**src/rtl/blockchain_pkg.sv**
```systemverilog
// Shared definitions for the blockchain RAM word layout and the read-side audit FSM.
// The writer side uses the same field constants.
package blockchain_pkg;

    localparam int HASH_W        = 8;
    localparam int PREV_HASH_MSB = 63;
    localparam int PREV_HASH_LSB = 56;
    localparam int HASH_MSB      = 55;
    localparam int HASH_LSB      = 48;
    localparam int BAL_MSB       = 47;
    localparam int BAL_LSB       = 0;

    // A block is two hash bytes followed by the balances field.
    localparam int BLOCK_W = 2 * HASH_W + (BAL_MSB - BAL_LSB + 1);

    typedef enum logic [2:0] {
        RD_IDLE,
        RD_ISSUE,
        RD_WAIT,
        RD_PRESENT,
        RD_FINISH
    } reader_state_e;

endpackage

```
**src/rtl/blockchain_reader_if.sv**
```systemverilog
// RAM read port and downstream block-presentation handshake of the blockchain reader.
// master = reader side, slave = RAM/consumer side.
interface blockchain_reader_if #(
    parameter int ADDR_W = 5
);
    logic                               rd_en;
    logic [ADDR_W-1:0]                  rd_addr;
    logic [blockchain_pkg::BLOCK_W-1:0] rd_data;
    logic                               blk_valid;
    logic                               blk_ready;
    logic [ADDR_W-1:0]                  blk_index;
    logic [blockchain_pkg::BLOCK_W-1:0] blk_data;
    logic                               blk_link_ok;

    modport master (
        output rd_en, rd_addr, blk_valid, blk_index, blk_data, blk_link_ok,
        input  rd_data, blk_ready
    );

    modport slave (
        input  rd_en, rd_addr, blk_valid, blk_index, blk_data, blk_link_ok,
        output rd_data, blk_ready
    );
endinterface

```
**src/rtl/blockchain_reader_link_checker.sv**
```systemverilog
// Previous-hash link checker: holds the expected prev_hash and the audit error record.
// BLOCK_READER_HALT_ON_ERROR_EN: err_count saturates at 1.
module block_link_checker
    import blockchain_pkg::*;
#(
    parameter int                ADDR_W       = 5,
    parameter logic [HASH_W-1:0] GENESIS_PREV = 8'h00
) (
    input  logic                clock,
    input  logic                resetn,
    input  logic                load_genesis,
    input  logic                check,
    input  logic                advance,
    input  logic [ADDR_W-1:0]   idx,
    input  logic [2*HASH_W-1:0] link_fields,
    output logic                link_ok,
    output logic                chain_ok,
    output logic [ADDR_W:0]     err_count,
    output logic [ADDR_W-1:0]   first_bad
);
    logic [HASH_W-1:0] prev_hash_q;
    logic [HASH_W-1:0] pending_hash_q;
    logic              chain_ok_q;
    logic [ADDR_W:0]   err_count_q;
    logic [ADDR_W:0]   err_count_d;
    logic [ADDR_W-1:0] first_bad_q;

    assign link_ok = (link_fields[2*HASH_W-1:HASH_W] == prev_hash_q);

`ifdef BLOCK_READER_HALT_ON_ERROR_EN
    assign err_count_d = (ADDR_W+1)'(1);
`else
    assign err_count_d = err_count_q + 1'b1;
`endif

    // The stored hash becomes the expected link only once the block is handed downstream.
    always_ff @(posedge clock) begin
        if (!resetn) begin
            prev_hash_q    <= GENESIS_PREV;
            pending_hash_q <= '0;
            chain_ok_q     <= 1'b1;
            err_count_q    <= '0;
            first_bad_q    <= '0;
        end else if (load_genesis) begin
            prev_hash_q    <= GENESIS_PREV;
            chain_ok_q     <= 1'b1;
            err_count_q    <= '0;
            first_bad_q    <= '0;
        end else begin
            if (check) begin
                pending_hash_q <= link_fields[HASH_W-1:0];
                if (!link_ok) begin
                    err_count_q <= err_count_d;
                    chain_ok_q  <= 1'b0;
                    if (chain_ok_q) begin
                        first_bad_q <= idx;
                    end
                end
            end
            if (advance) begin
                prev_hash_q <= pending_hash_q;
            end
        end
    end

    assign chain_ok  = chain_ok_q;
    assign err_count = err_count_q;
    assign first_bad = first_bad_q;

endmodule

```
**src/rtl/blockchain_reader.sv**
```systemverilog
// Audit reader: walks the blockchain RAM, checks every prev-hash link, presents each block.
// BLOCK_READER_HALT_ON_ERROR_EN: the audit stops after the first failing block is transferred.
module blockchain_reader
    import blockchain_pkg::*;
#(
    parameter int                ADDR_W       = 5,
    parameter int                RD_LATENCY   = 1,
    parameter logic [HASH_W-1:0] GENESIS_PREV = 8'h00
) (
    input  logic                clock,
    input  logic                resetn,
    input  logic                start,
    input  logic [ADDR_W:0]     chain_len,
    blockchain_reader_if.master bus,
    output logic                busy,
    output logic                done,
    output logic                chain_ok,
    output logic [ADDR_W:0]     err_count,
    output logic [ADDR_W-1:0]   first_bad
);
    localparam int                LAT_W    = $clog2(RD_LATENCY + 1);
    localparam logic [LAT_W-1:0]  LAT_LAST = LAT_W'(RD_LATENCY);
    localparam logic [ADDR_W:0]   DEPTH    = (ADDR_W+1)'(1) << ADDR_W;

    reader_state_e       state_q;
    logic [ADDR_W:0]     idx_q;
    logic [ADDR_W:0]     idx_d;
    logic [ADDR_W:0]     len_q;
    logic [ADDR_W:0]     len_d;
    logic [LAT_W-1:0]    lat_q;
    logic                rd_en_q;
    logic [ADDR_W-1:0]   rd_addr_q;
    logic                blk_valid_q;
    logic [ADDR_W-1:0]   blk_index_q;
    logic [BLOCK_W-1:0]  blk_data_q;
    logic                blk_link_ok_q;
    logic                busy_q;
    logic                done_q;

    logic start_go;
    logic capture;
    logic transfer;
    logic link_ok;
    logic halt_now;

    assign start_go = (state_q == RD_IDLE) && start;
    assign capture  = (state_q == RD_WAIT) && (lat_q == LAT_LAST);
    assign transfer = (state_q == RD_PRESENT) && blk_valid_q && bus.blk_ready;
    assign idx_d    = idx_q + 1'b1;
    assign len_d    = (chain_len > DEPTH) ? DEPTH : chain_len;

`ifdef BLOCK_READER_HALT_ON_ERROR_EN
    assign halt_now = !blk_link_ok_q;
`else
    assign halt_now = 1'b0;
`endif

    block_link_checker #(
        .ADDR_W       (ADDR_W),
        .GENESIS_PREV (GENESIS_PREV)
    ) u_link_checker (
        .clock        (clock),
        .resetn       (resetn),
        .load_genesis (start_go),
        .check        (capture),
        .advance      (transfer),
        .idx          (idx_q[ADDR_W-1:0]),
        .link_fields  (bus.rd_data[PREV_HASH_MSB:HASH_LSB]),
        .link_ok      (link_ok),
        .chain_ok     (chain_ok),
        .err_count    (err_count),
        .first_bad    (first_bad)
    );

    // rd_en is registered, so the RAM sees the read in the first WAIT cycle and
    // the latency count starts there; idx_q is one bit wider so addresses never wrap.
    always_ff @(posedge clock) begin
        if (!resetn) begin
            state_q       <= RD_IDLE;
            idx_q         <= '0;
            len_q         <= '0;
            lat_q         <= '0;
            rd_en_q       <= 1'b0;
            rd_addr_q     <= '0;
            blk_valid_q   <= 1'b0;
            blk_index_q   <= '0;
            blk_data_q    <= '0;
            blk_link_ok_q <= 1'b0;
            busy_q        <= 1'b0;
            done_q        <= 1'b0;
        end else begin
            case (state_q)
                RD_IDLE: begin
                    done_q <= 1'b0;
                    if (start) begin
                        len_q <= len_d;
                        idx_q <= '0;
                        if (len_d == '0) begin
                            state_q <= RD_FINISH;
                            done_q  <= 1'b1;
                        end else begin
                            state_q <= RD_ISSUE;
                            busy_q  <= 1'b1;
                        end
                    end
                end
                RD_ISSUE: begin
                    rd_en_q   <= 1'b1;
                    rd_addr_q <= idx_q[ADDR_W-1:0];
                    lat_q     <= '0;
                    state_q   <= RD_WAIT;
                end
                RD_WAIT: begin
                    rd_en_q <= 1'b0;
                    if (capture) begin
                        blk_data_q    <= bus.rd_data;
                        blk_index_q   <= idx_q[ADDR_W-1:0];
                        blk_link_ok_q <= link_ok;
                        blk_valid_q   <= 1'b1;
                        state_q       <= RD_PRESENT;
                    end else begin
                        lat_q <= lat_q + 1'b1;
                    end
                end
                RD_PRESENT: begin
                    if (transfer) begin
                        blk_valid_q <= 1'b0;
                        idx_q       <= idx_d;
                        if ((idx_d == len_q) || halt_now) begin
                            state_q <= RD_FINISH;
                            busy_q  <= 1'b0;
                            done_q  <= 1'b1;
                        end else begin
                            state_q <= RD_ISSUE;
                        end
                    end
                end
                RD_FINISH: begin
                    done_q  <= 1'b0;
                    state_q <= RD_IDLE;
                end
                default: begin
                    state_q <= RD_IDLE;
                end
            endcase
        end
    end

    assign bus.rd_en       = rd_en_q;
    assign bus.rd_addr     = rd_addr_q;
    assign bus.blk_valid   = blk_valid_q;
    assign bus.blk_index   = blk_index_q;
    assign bus.blk_data    = blk_data_q;
    assign bus.blk_link_ok = blk_link_ok_q;
    assign busy            = busy_q;
    assign done            = done_q;

endmodule

```
**src/flat_wrapper.sv**
```systemverilog
// flat-port wrapper written by rule: the top's interface ports become plain ports
module blockchain_reader_flat import blockchain_pkg::*;
#(
    parameter int                ADDR_W       = 5,
    parameter int                RD_LATENCY   = 1,
    parameter logic [HASH_W-1:0] GENESIS_PREV = 8'h00
)
  (clock, resetn, start, chain_len, busy, done, chain_ok, err_count, first_bad, bus_rd_en, bus_rd_addr, bus_blk_valid, bus_blk_index, bus_blk_data, bus_blk_link_ok, bus_rd_data, bus_blk_ready);
  blockchain_reader_if #(.ADDR_W(ADDR_W)) bus_i ();
  input  logic clock;
  input  logic resetn;
  input  logic start;
  input  logic [ADDR_W:0] chain_len;
  output logic busy;
  output logic done;
  output logic chain_ok;
  output logic [ADDR_W:0] err_count;
  output logic [ADDR_W-1:0] first_bad;
  output wire logic [$bits(bus_i.rd_en)-1:0] bus_rd_en;
  output wire logic [$bits(bus_i.rd_addr)-1:0] bus_rd_addr;
  output wire logic [$bits(bus_i.blk_valid)-1:0] bus_blk_valid;
  output wire logic [$bits(bus_i.blk_index)-1:0] bus_blk_index;
  output wire logic [$bits(bus_i.blk_data)-1:0] bus_blk_data;
  output wire logic [$bits(bus_i.blk_link_ok)-1:0] bus_blk_link_ok;
  input wire logic [$bits(bus_i.rd_data)-1:0] bus_rd_data;
  input wire logic [$bits(bus_i.blk_ready)-1:0] bus_blk_ready;
  assign bus_rd_en = bus_i.rd_en;
  assign bus_rd_addr = bus_i.rd_addr;
  assign bus_blk_valid = bus_i.blk_valid;
  assign bus_blk_index = bus_i.blk_index;
  assign bus_blk_data = bus_i.blk_data;
  assign bus_blk_link_ok = bus_i.blk_link_ok;
  assign bus_i.rd_data = bus_rd_data;
  assign bus_i.blk_ready = bus_blk_ready;
  blockchain_reader #(.ADDR_W(ADDR_W), .RD_LATENCY(RD_LATENCY), .GENESIS_PREV(GENESIS_PREV)) u_core (.clock(clock), .resetn(resetn), .start(start), .chain_len(chain_len), .bus(bus_i), .busy(busy), .done(done), .chain_ok(chain_ok), .err_count(err_count), .first_bad(first_bad));
endmodule
```
**config.mk**
```make
export PLATFORM = ihp-sg13g2
export DESIGN_NAME = blockchain_reader_flat
export DESIGN_NICKNAME = d
export VERILOG_FILES = /design/src/rtl/blockchain_pkg.sv /design/src/rtl/blockchain_reader_if.sv /design/src/rtl/blockchain_reader_link_checker.sv /design/src/rtl/blockchain_reader.sv /design/src/flat_wrapper.sv
export SDC_FILE = /design/constraint.sdc
export NUM_CORES = 1
export LEC_CHECK = 0
export ABC_AREA = 1
export BUFFER_PORTS_ARGS = -buffer_cell sg13g2_buf_2
export CAP_MARGIN = 0
export CORE_MARGIN = 20
export CORE_UTILIZATION = 48
export CTS_BUF_LIST = sg13g2_buf_8
export DETAILED_ROUTE_END_ITERATION = 6
export GPL_TIMING_DRIVEN = 0
export PLACE_DENSITY = 0.84
export SLEW_MARGIN = 40
export SYNTH_ARGS = -nofsm -noshare
export SYNTH_HDL_FRONTEND = slang
export SYNTH_SLANG_ARGS = --single-unit
```
**constraint.sdc**
```tcl
create_clock -name clock -period 1.05 [get_ports clock]
set_input_delay 0 -clock clock [delete_from_list [all_inputs] [get_ports clock]]
set_output_delay 0 -clock clock [all_outputs]
set_load 0.005 [all_outputs]
```
==> results_dict.tcl, run 1 <==
set metrics [dict create \
    diodes 0 \
    hold_viol_final 0 \
    worstHoldPathType "primary input to register" \
    avgViaCountPerCell 6.13 \
    grt_pass1_vias 6065 \
    hpwlAfterDp_um 18300 \
    vdd_drop_max_mv 10.7 \
    totalWireLength_um 38200 \
    clockBufferDepth 3 \
    gp_congestion 0.596 \
    layout_setup_ws_ns -0.349 \
    netlist_area_sq_um 9500 \
    die_area_sq_um 32600 \
    final_cells 1079 \
    core_region_area_sq_um 19100 \
    p_total_mw 14.2 \
    first_pass_iters 4 \
    die_y_um 181 \
    cp-start-kind "register" \
    cellLeakagePower_nw 356 \
    hold_path_startpoint "resetn" \
    drv_fanout 1 \
    root_buffer "buf_8" \
    path_clk_slew_ns 0.03 \
    drv_slew 0 \
    grt.total_usage_pct 13.1 \
    rsz0062_at_grt "true" \
    max-cap-violations 0 \
    taps 0 \
    critPathKind "register to register" \
    grt_overflow 0 \
    synth_ff_type "dfrbpq_1" \
    cts_inserted_buffers 49 \
    nFillCells 468 \
    cp-startpoint "u_core.idx_q[2]" \
    cp.arrival_ns 1.57 \
    port_buffers 163 \
    ant_nets 0 \
    worst_pin_slew_ns 0.256 \
    p_per_area_nw_per_um2 838 \
    clock_skew_ns 0.00821 \
    violations "fanout limit, setup timing" \
    clock-sinks 115 \
    period_needed_ns 1.40 \
    status "complete, but fails checks" \
    ys_seq_area_share_pct 59.3 \
    ios 165 \
    end_kind "register" \
    drtIter0Drc 526 \
    dp_slack_ns -0.811 \
    vias 6609 \
    nNetsFinal 1142 \
    route.metal4.wl_um 5260 \
    avgSynthCellArea_sq_um 16.7 \
    initial_core_util_pct 49.8 \
    final_layout_size_suffix_gt1_share_pct 35.2 \
    synth-seq-cells 115 \
    wl_metal3_um 14000 \
    yosys_warnings 1 \
    final_util_pct 88.9 \
    drcViolationCount 0 \
    dp_cells 878 \
    antenna_found_initial 0 \
    worstPathRequired_ns 1.22 \
    cp_max_fo 5 \
    maxSlewHeadroom_pct 89.8 \
    ys_types 27 \
    htree_levels 5 \
    area_growth_syn_to_layout_pct 78.4 \
    cts_tree "done" \
    wl_metal2_um 18900 \
    grt_start_max_net_pins 17 \
    setup_viol 108 \
    grt_pass1_wl_um 47700 \
    syn_inst 570 \
    insertion_delay_ns 0.30 \
    die_w_um 181 \
    avgRoutedWirePerCell_um 35.4 \
    fmax_mhz 715 \
    period_share_pct 133 \
    r2r_start "u_core.idx_q[2]" \
    rows 36 \
]
## cells by family after synthesis
family                 after synthesis  share of synthesized area (%)
flip-flops                         115                           59.3
AO/OA/AOI/OAI                      210                           20.2
buffers and inverters              132                           9.13
other                                1                         0.0764
XOR/XNOR                            14                           2.14
AND/OR/NAND/NOR                     98                           9.13
## Yosys cell counts (5+ instances only)
cell type | n | area share, %
nand2_1 | 37 | 2.8
buf_2 | 13 | 1.2
dfrbpq_1 | 115 | 59
a21oi_1 | 106 | 10
buf_1 | 15 | 1.1
nand3_1 | 15 | 1.4
xnor2_1 | 9 | 1.4
nand2_2 | 10 | 1.1
nor2_2 | 8 | 0.92
nor2_1 | 13 | 0.99
xor2_1 | 5 | 0.76
inv_2 | 6 | 0.46
inv_1 | 93 | 5.3
o21ai_1 | 99 | 9.5
## state kept, by name, indices dropped and copies added (netlist names)
name and cells:
u_core.bus.blk_data 57, u_core.bus.blk_index 5, u_core.bus.blk_link_ok 1, u_core.bus.blk_valid 1, u_core.bus.rd_addr 5, u_core.bus.rd_en 1, u_core.busy 1, u_core.done 1
u_core.idx_q 6, u_core.lat_q 1, u_core.len_q 6, u_core.state_q 3, u_core.u_link_checker.chain_ok 1, u_core.u_link_checker.err_count 6, u_core.u_link_checker.first_bad 5, u_core.u_link_checker.pending_hash_q 7
u_core.u_link_checker.prev_hash_q 8
## final timing paths
check                                 end  slack, ns  cells past startpoint
setup / recovery              u_core.busy      -0.35                     11
hold / removal    u_core.bus.blk_data[13]       0.13                      5
setup reg to reg              u_core.busy      -0.35                     11
hold reg to reg               u_core.done       0.30                      2
## critical path, cell delays in order (launching register included)
cell and delay (ns):
dfrbpq_1 0.23, inv_2 0.10, nor2_2 0.09, nand2_2 0.09, nand2_2 0.06, nand2_1 0.10, nand2_1 0.08, nand2_1 0.10
nor2_2 0.13, nand3_1 0.18, nor2b_2 0.08, nor3_2 0.04
## layout by cell type (no fill, tap or decap)
cell | Yosys | layout
inv_4 | 0 | 3
xnor2_1 | 9 | 9
nand3_1 | 15 | 15
inv_1 | 93 | 98
nor3_1 | 3 | 1
inv_8 | 0 | 1
buf_1 | 15 | 67
nand2_1 | 37 | 32
nor4_1 | 1 | 1
buf_4 | 3 | 4
dfrbpq_2 | 0 | 6
buf_16 | 0 | 37
dlygate4sd3_1 | 0 | 73
nor3_2 | 3 | 5
a21oi_2 | 2 | 50
dfrbpq_1 | 115 | 109
tiehi | 1 | 115
a22oi_1 | 3 | 3
xor2_1 | 5 | 5
nand2_2 | 10 | 15
nor2b_2 | 2 | 2
nand4_1 | 1 | 1
nand2b_1 | 2 | 2
nor2_2 | 8 | 13
and3_1 | 1 | 1
nor2_1 | 13 | 8
a21oi_1 | 106 | 58
buf_8 | 2 | 67
and2_1 | 2 | 2
buf_2 | 13 | 167
inv_2 | 6 | 10
o21ai_1 | 99 | 99
## layout make-up
class	instances	area, sq um	share of cell area, %
buffer	28	682	4.02
clock buffer	49	1160	6.82
clock inverter	13	70.8	0.417
inverter	99	586	3.46
multi-input combinational	322	3300	19.5
sequential	115	5640	33.3
tie	115	835	4.92
timing repair buffer	338	4670	27.6
## stage by stage
step	TNS (ns)	instance area, sq um	hold slack, ns
CTS	-6.29	16400	0.0649
global placement	-14.80	11800	0.164
floorplan	-0.109	10300	0.0995
global route	-22.80	17000	0.143
finish	-16.26	17000	0.131
detailed placement	-47.28	12000	0.166
## repair_timing
item	in CTS	in global routing
endpoints found under the setup margin	109	114
hold buffers	73	0
gates resized for setup	175	65
pin swaps	50	40
setup buffers	55	31
hold endpoints to repair	72	0
## layer usage
layer / vias to the layer above / share of wire (%) / GRT usage (%)
Metal1: 2848 / - / -
Metal2: 3148 / 50 / 35.9
Metal3: 607 / 37 / 17.4
Metal4: 6 / 14 / 1.44
Metal5: - / 0.042 / 0
## report_power, final
group,total [mW],internal (mW),switching (mW)
sequential,6.56,6.39,0.168
clock,5.24,3.45,1.80
combinational,2.41,1.17,1.24
(Power assumes the default switching activity.)
==> inputs of run 2 (changes only) <==
--- a/config.mk
+++ b/config.mk
@@ -9,11 +9,11 @@
 export BUFFER_PORTS_ARGS = -buffer_cell sg13g2_buf_2
 export CAP_MARGIN = 0
 export CORE_MARGIN = 20
-export CORE_UTILIZATION = 48
+export CORE_UTILIZATION = 53
 export CTS_BUF_LIST = sg13g2_buf_8
 export DETAILED_ROUTE_END_ITERATION = 6
 export GPL_TIMING_DRIVEN = 0
-export PLACE_DENSITY = 0.84
+export PLACE_DENSITY = 0.88
 export SLEW_MARGIN = 40
 export SYNTH_ARGS = -nofsm -noshare
 export SYNTH_HDL_FRONTEND = slang
==> constraint.sdc (replaced) <==
create_clock -name clock -period 1.5 [get_ports clock]
set_input_delay 0 -clock clock [delete_from_list [all_inputs] [get_ports clock]]
set_output_delay 0 -clock clock [all_outputs]
set_load 0.005 [all_outputs]
==> results_dict.tcl, run 2 (synthesis results as in run 1) <==
set metrics [dict create \
    status "complete, but fails checks" \
    violations "fanout limit" \
    root_buffer "buf_8" \
    setup_viol 0 \
    die_area_sq_um 30200 \
    htree_levels 5 \
    port_buffers 163 \
    ios 165 \
    worstHoldPathType "primary input to register" \
    drcViolationCount 0 \
    avgViaCountPerCell 5.60 \
    taps 0 \
    final_area_sq_um 14700 \
    avgRoutedWirePerCell_um 27.4 \
    grt_pass1_vias 5602 \
    totalWireLength_um 28300 \
    first_pass_iters 5 \
    core_region_area_sq_um 17100 \
    vias 5787 \
    end_kind "register" \
    critPathKind "register to register" \
    clock_skew_ns 0.00943 \
    layout_commonest_cell "buf_2" \
    p_sw_share_pct 20.7 \
    final_layout_size_suffix_gt1_share_pct 26.5 \
    p_sw_mw 1.93 \
    drv_slew 0 \
    cp_max_fo 5 \
    max-cap-violations 0 \
    die_w_um 174 \
    cellLeakagePower_nw 298 \
    vdd_drop_max_mv 9.20 \
    rows 34 \
    cp-start-kind "register" \
    diodes 0 \
    internal_power_mw 7.41 \
    maxSlewHeadroom_pct 89.4 \
    period_share_pct 97.9 \
    drtIter0Drc 375 \
    final_util_pct 85.7 \
    worstPathRequired_ns 1.66 \
    ant_nets 0 \
    dp_slack_ns -0.347 \
    antenna_found_initial 0 \
    grt_overflow 0 \
    largest_reg_flops 57 \
    grt.total_usage_pct 12.2 \
    final_cell_mix "buf_2, tiehi, dfrbpq_1" \
    p_per_area_nw_per_um2 636 \
    nNetsFinal 1097 \
    fmax_mhz 681 \
    cts_inserted_buffers 49 \
    grt_pass1_wl_um 41400 \
    cts_tree "done" \
    die_y_um 174 \
    period_needed_ns 1.47 \
    clockBufferDepth 3 \
    drv_fanout 1 \
    path_clk_slew_ns 0.03 \
    dpl_cell_area_sq_um 12000 \
    hpwlAfterDp_um 17500 \
    grt_start_max_net_pins 17 \
    gp_congestion 0.608 \
    p_total_mw 9.35 \
    cp.arrival_ns 1.63 \
    clockPowerShare_pct 38.3 \
    clock-sinks 115 \
    worst_pin_slew_ns 0.266 \
    area_growth_syn_to_layout_pct 54.8 \
    insertion_delay_ns 0.30 \
    pwr-share-comb_pct 12.7 \
    hold_viol_final 0 \
    layout_setup_ws_ns 0.0317 \
    p_seq_share_pct 49.0 \
    initial_core_util_pct 55.4 \
]
[run 2: cell types whose count changed in the layout (fill, tap and decap cells not counted), sizes merged]
cell / before / now
dlygate4sd3: 73 / 77
buf: 342 / 293
[run 2: timing repair]
action / in CTS / in global routing
setup endpoints to repair: 57 / 47
hold buffers: 78 / 1
pin swaps: 2 / 8
setup buffers: 2 / 15
resized for setup: 9 / 10
hold endpoints to repair: 72 / 1
[run 2: final cells by class]
cell class,instances,area [sq um]
buffer,33,318
clock buffer,49,1160
tie,115,835
multi-input combinational,322,3000
inverter,99,550
sequential,115,5640
clock inverter,13,70.8
timing repair buffer,288,3140
fill,540,2450
[run 2: final timing paths]
| kind | from | end | slack, ns | cells past startpoint |
|---|---|---|---|---|
| hold reg to reg | u_core.u_link_checker.prev_hash_q[0] | u_core.u_link_checker.prev_hash_q[0] | 0.30 | 2 |
| setup reg to reg | u_core.state_q[0] | u_core.len_q[4] | 0.03 | 11 |
| hold / removal | bus_blk_ready | u_core.state_q[1] | 0.10 | 4 |
| setup / recovery | u_core.state_q[0] | u_core.len_q[4] | 0.03 | 11 |
[run 2: power groups by stage]
stage / Clock [mW] / Combinational, mW / Sequential (mW)
floorplan: 0 / 0.506 / 4.58
global placement: 0 / 0.821 / 4.59
detailed placement: 0 / 0.871 / 4.60
CTS: 3.55 / 1.03 / 4.56
global route: 3.73 / 1.29 / 4.59
finish: 3.58 / 1.19 / 4.58
[run 2: per-layer routing]
layer | GRT usage, % | part of all wire [%] | wire [um] | vias to the layer above
Metal3 | 16.8 | 40 | 11200 | 339
Metal5 | 0 | 0.025 | 7 | -
Metal1 | - | - | - | 2767
Metal4 | 0.773 | 8.2 | 2340 | 2
Metal2 | 33.5 | 52 | 14800 | 2679
[run 2: stage by stage]
step / setup TNS, ns / cells / hold slack, ns
floorplan: 0 / 684 / 0.0995
global placement: 0 / 847 / 0.164
detailed placement: -9.49 / 878 / 0.167
CTS: 0 / 1020 / 0.0465
global route: -0.395 / 1034 / 0.100
finish: 0 / 1034 / 0.101
[run 2: worst max-delay path, stage by stage (launching register included)]
cell and delay [ns]:
dfrbpq_2 0.20, nor2_2 0.08, inv_1 0.06, nor2_2 0.08
inv_1 0.05, nor2_2 0.08, inv_1 0.06, nor2_2 0.10
buf_1 0.09, nand3_1 0.06, dlygate4sd3_1 0.41, o21ai_1 0.05
==> inputs of run 3 (changes only) <==
--- a/config.mk
+++ b/config.mk
@@ -6,14 +6,15 @@
 export NUM_CORES = 1
 export LEC_CHECK = 0
 export ABC_AREA = 1
-export BUFFER_PORTS_ARGS = -buffer_cell sg13g2_buf_2
 export CAP_MARGIN = 0
 export CORE_MARGIN = 20
-export CORE_UTILIZATION = 53
+export CORE_UTILIZATION = 60
 export CTS_BUF_LIST = sg13g2_buf_8
 export DETAILED_ROUTE_END_ITERATION = 6
+export DONT_BUFFER_PORTS = 1
 export GPL_TIMING_DRIVEN = 0
-export PLACE_DENSITY = 0.88
+export PLACE_DENSITY = 0.85
+export RECOVER_POWER = 25
 export SLEW_MARGIN = 40
 export SYNTH_ARGS = -nofsm -noshare
 export SYNTH_HDL_FRONTEND = slang
==> constraint.sdc (replaced) <==
create_clock -name clock -period 1.39 [get_ports clock]
set_input_delay 0 -clock clock [delete_from_list [all_inputs] [get_ports clock]]
set_output_delay 0 -clock clock [all_outputs]
set_load 0.005 [all_outputs]
==> results_dict.tcl, run 3 (synthesis results as in run 1) <==
set metrics [dict create \
    period_share_pct 97.4 \
    avgRoutedWirePerCell_um 32.6 \
    totalWireLength_um 28100 \
    core_region_area_sq_um 15200 \
    clock-sinks 115 \
    antenna_found_initial 0 \
    hpwlAfterDp_um 17200 \
    wl_metal2_um 13900 \
    area_growth_syn_to_layout_pct 38.8 \
    largest_reg_flops 57 \
    die_y_um 166 \
    slowest_stage "dfrbpq_2" \
    final_area_sq_um 13200 \
    worstPathRequired_ns 1.54 \
    cts_tree "done" \
    layout_commonest_cell "tiehi" \
    worstHoldPathType "primary input to register" \
    die_area_sq_um 27500 \
    crit_chain "inv_2 > nor3_2 > inv_2 > nor2_2 > buf_8 > buf_8 > buf_2 > buf_2 > o21ai_1 > a21oi_1" \
    gp_congestion 0.605 \
    grt.total_usage_pct 12.8 \
    grt_overflow 0 \
    fmax_mhz 739 \
    hold_viol_final 0 \
    final_layout_size_suffix_gt1_share_pct 13.7 \
    p_sw_share_pct 20.6 \
    internal_power_mw 7.84 \
    cp_max_fo 8 \
    cellLeakagePower_nw 250 \
    insertion_delay_ns 0.30 \
    wl_metal3_um 11200 \
    final_cell_mix "tiehi, dfrbpq_1, a21oi_1, inv_1, o21ai_1" \
    max_stage_delay_ns 0.20 \
    violations "fanout limit" \
    nNetsFinal 925 \
    grt_pass1_wl_um 39800 \
    drcViolationCount 0 \
    layout_setup_ws_ns 0.0368 \
    grt_start_max_net_pins 17 \
    status "complete, but fails checks" \
    clock_skew_ns 0.00853 \
    dpl_cell_area_sq_um 10600 \
    pwr-share-comb_pct 10.2 \
    drv_fanout 1 \
    period_needed_ns 1.35 \
    htree_levels 5 \
    setup_viol 0 \
    grt_pass1_vias 5210 \
    cp.arrival_ns 1.50 \
    cp-start-kind "register" \
    diodes 0 \
    route.metal4.wl_um 2820 \
    clockPowerShare_pct 39.2 \
    final_util_pct 87.0 \
    ant_nets 0 \
    vdd_drop_max_mv 10.4 \
    critical-path-top-delay-family "buffers and inverters" \
    critPathKind "register to register" \
    p_sw_mw 2.03 \
    vias 5398 \
    dp_slack_ns -0.488 \
    p_seq_share_pct 50.6 \
    worst_pin_slew_ns 0.230 \
    initial_core_util_pct 62.7 \
    p_per_area_nw_per_um2 749 \
    max-cap-violations 0 \
    worst-path-buf-inv 6 \
    first_pass_iters 4 \
    drtIter0Drc 489 \
    maxSlewHeadroom_pct 90.8 \
    taps 0 \
    rows 32 \
    drv_slew 0 \
    end_kind "register" \
    die_w_um 166 \
    ios 165 \
    cts_inserted_buffers 49 \
    avgViaCountPerCell 6.26 \
    p_total_mw 9.87 \
    port_buffers 0 \
    path_clk_slew_ns 0.03 \
    clockBufferDepth 3 \
    root_buffer "buf_8" \
]
==> run 3: changes by cell type in the layout (fill, tap and decap cells not counted), sizes merged <==
cell	previous run	this run
buf	293	125
dlygate4sd3	77	73
==> run 3: repair_timing <==
action                     4_1_cts  5_1_grt
hold buffers                    74        0
setup buffers                    3        9
gates cloned                     0        0
pin swaps                        3        6
setup endpoints to repair       65       69
hold endpoints to repair        73        0
gates resized for setup         16       17
==> run 3: metrics by stage <==
step / hold slack [ns] / TNS [ns] / cells
floorplan: 0.0995 / 0 / 684
global placement: 0.102 / 0 / 684
detailed placement: 0.105 / -17.93 / 715
CTS: 0.00787 / 0 / 854
global route: 0.0443 / -0.00530 / 862
finish: 0.0346 / 0 / 862
==> run 3: cell type report <==
type	count	area (sq um)
plain buffers	33	332
clock buffers	49	1160
clock inverters	13	70.8
fillers	432	1970
inverters	99	550
multi-input cells	322	3000
flip-flops and latches	115	5640
tie cells	115	835
repair buffers	116	1610
==> run 3: worst reg2reg max path: stages, from the launching register on <==
cell and delay, ns:
dfrbpq_2 0.20, inv_2 0.05, nor3_2 0.10, inv_2 0.07, nor2_2 0.10, buf_8 0.10
buf_8 0.08, buf_2 0.11, buf_2 0.15, o21ai_1 0.10, a21oi_1 0.14
==> run 3: path summary, 6_finish.rpt <==
check / startpoint / end / slack, ns / depth (start not counted)
worst min-delay path: bus_blk_ready / u_core.state_q[1] / 0.03 / 3
worst min register to register: u_core.u_link_checker.prev_hash_q[0] / u_core.u_link_checker.prev_hash_q[0] / 0.31 / 2
worst max-delay path: u_core.state_q[1] / u_core.bus.blk_data[29] / 0.04 / 10
worst max register to register: u_core.state_q[1] / u_core.bus.blk_data[29] / 0.04 / 10
==> run 3: power groups by stage <==
stage	sequential [mW]	combinational, mW	clock (mW)
global placement	5.01	0.651	0
global route	5.01	1.10	4.04
detailed placement	5.02	0.718	0
finish	4.99	1.01	3.87
CTS	4.99	0.886	3.81
floorplan	4.95	0.546	0
==> run 3: routing by layer <==
| layer | vias to the layer above | global-route usage, % | part of all wire, % |
|---|---|---|---|
| Metal5 | - | 0 | 0.27 |
| Metal4 | 7 | 1.30 | 10 |
| Metal3 | 413 | 18.1 | 40 |
| Metal2 | 2567 | 34.0 | 50 |
| Metal1 | 2411 | - | - |
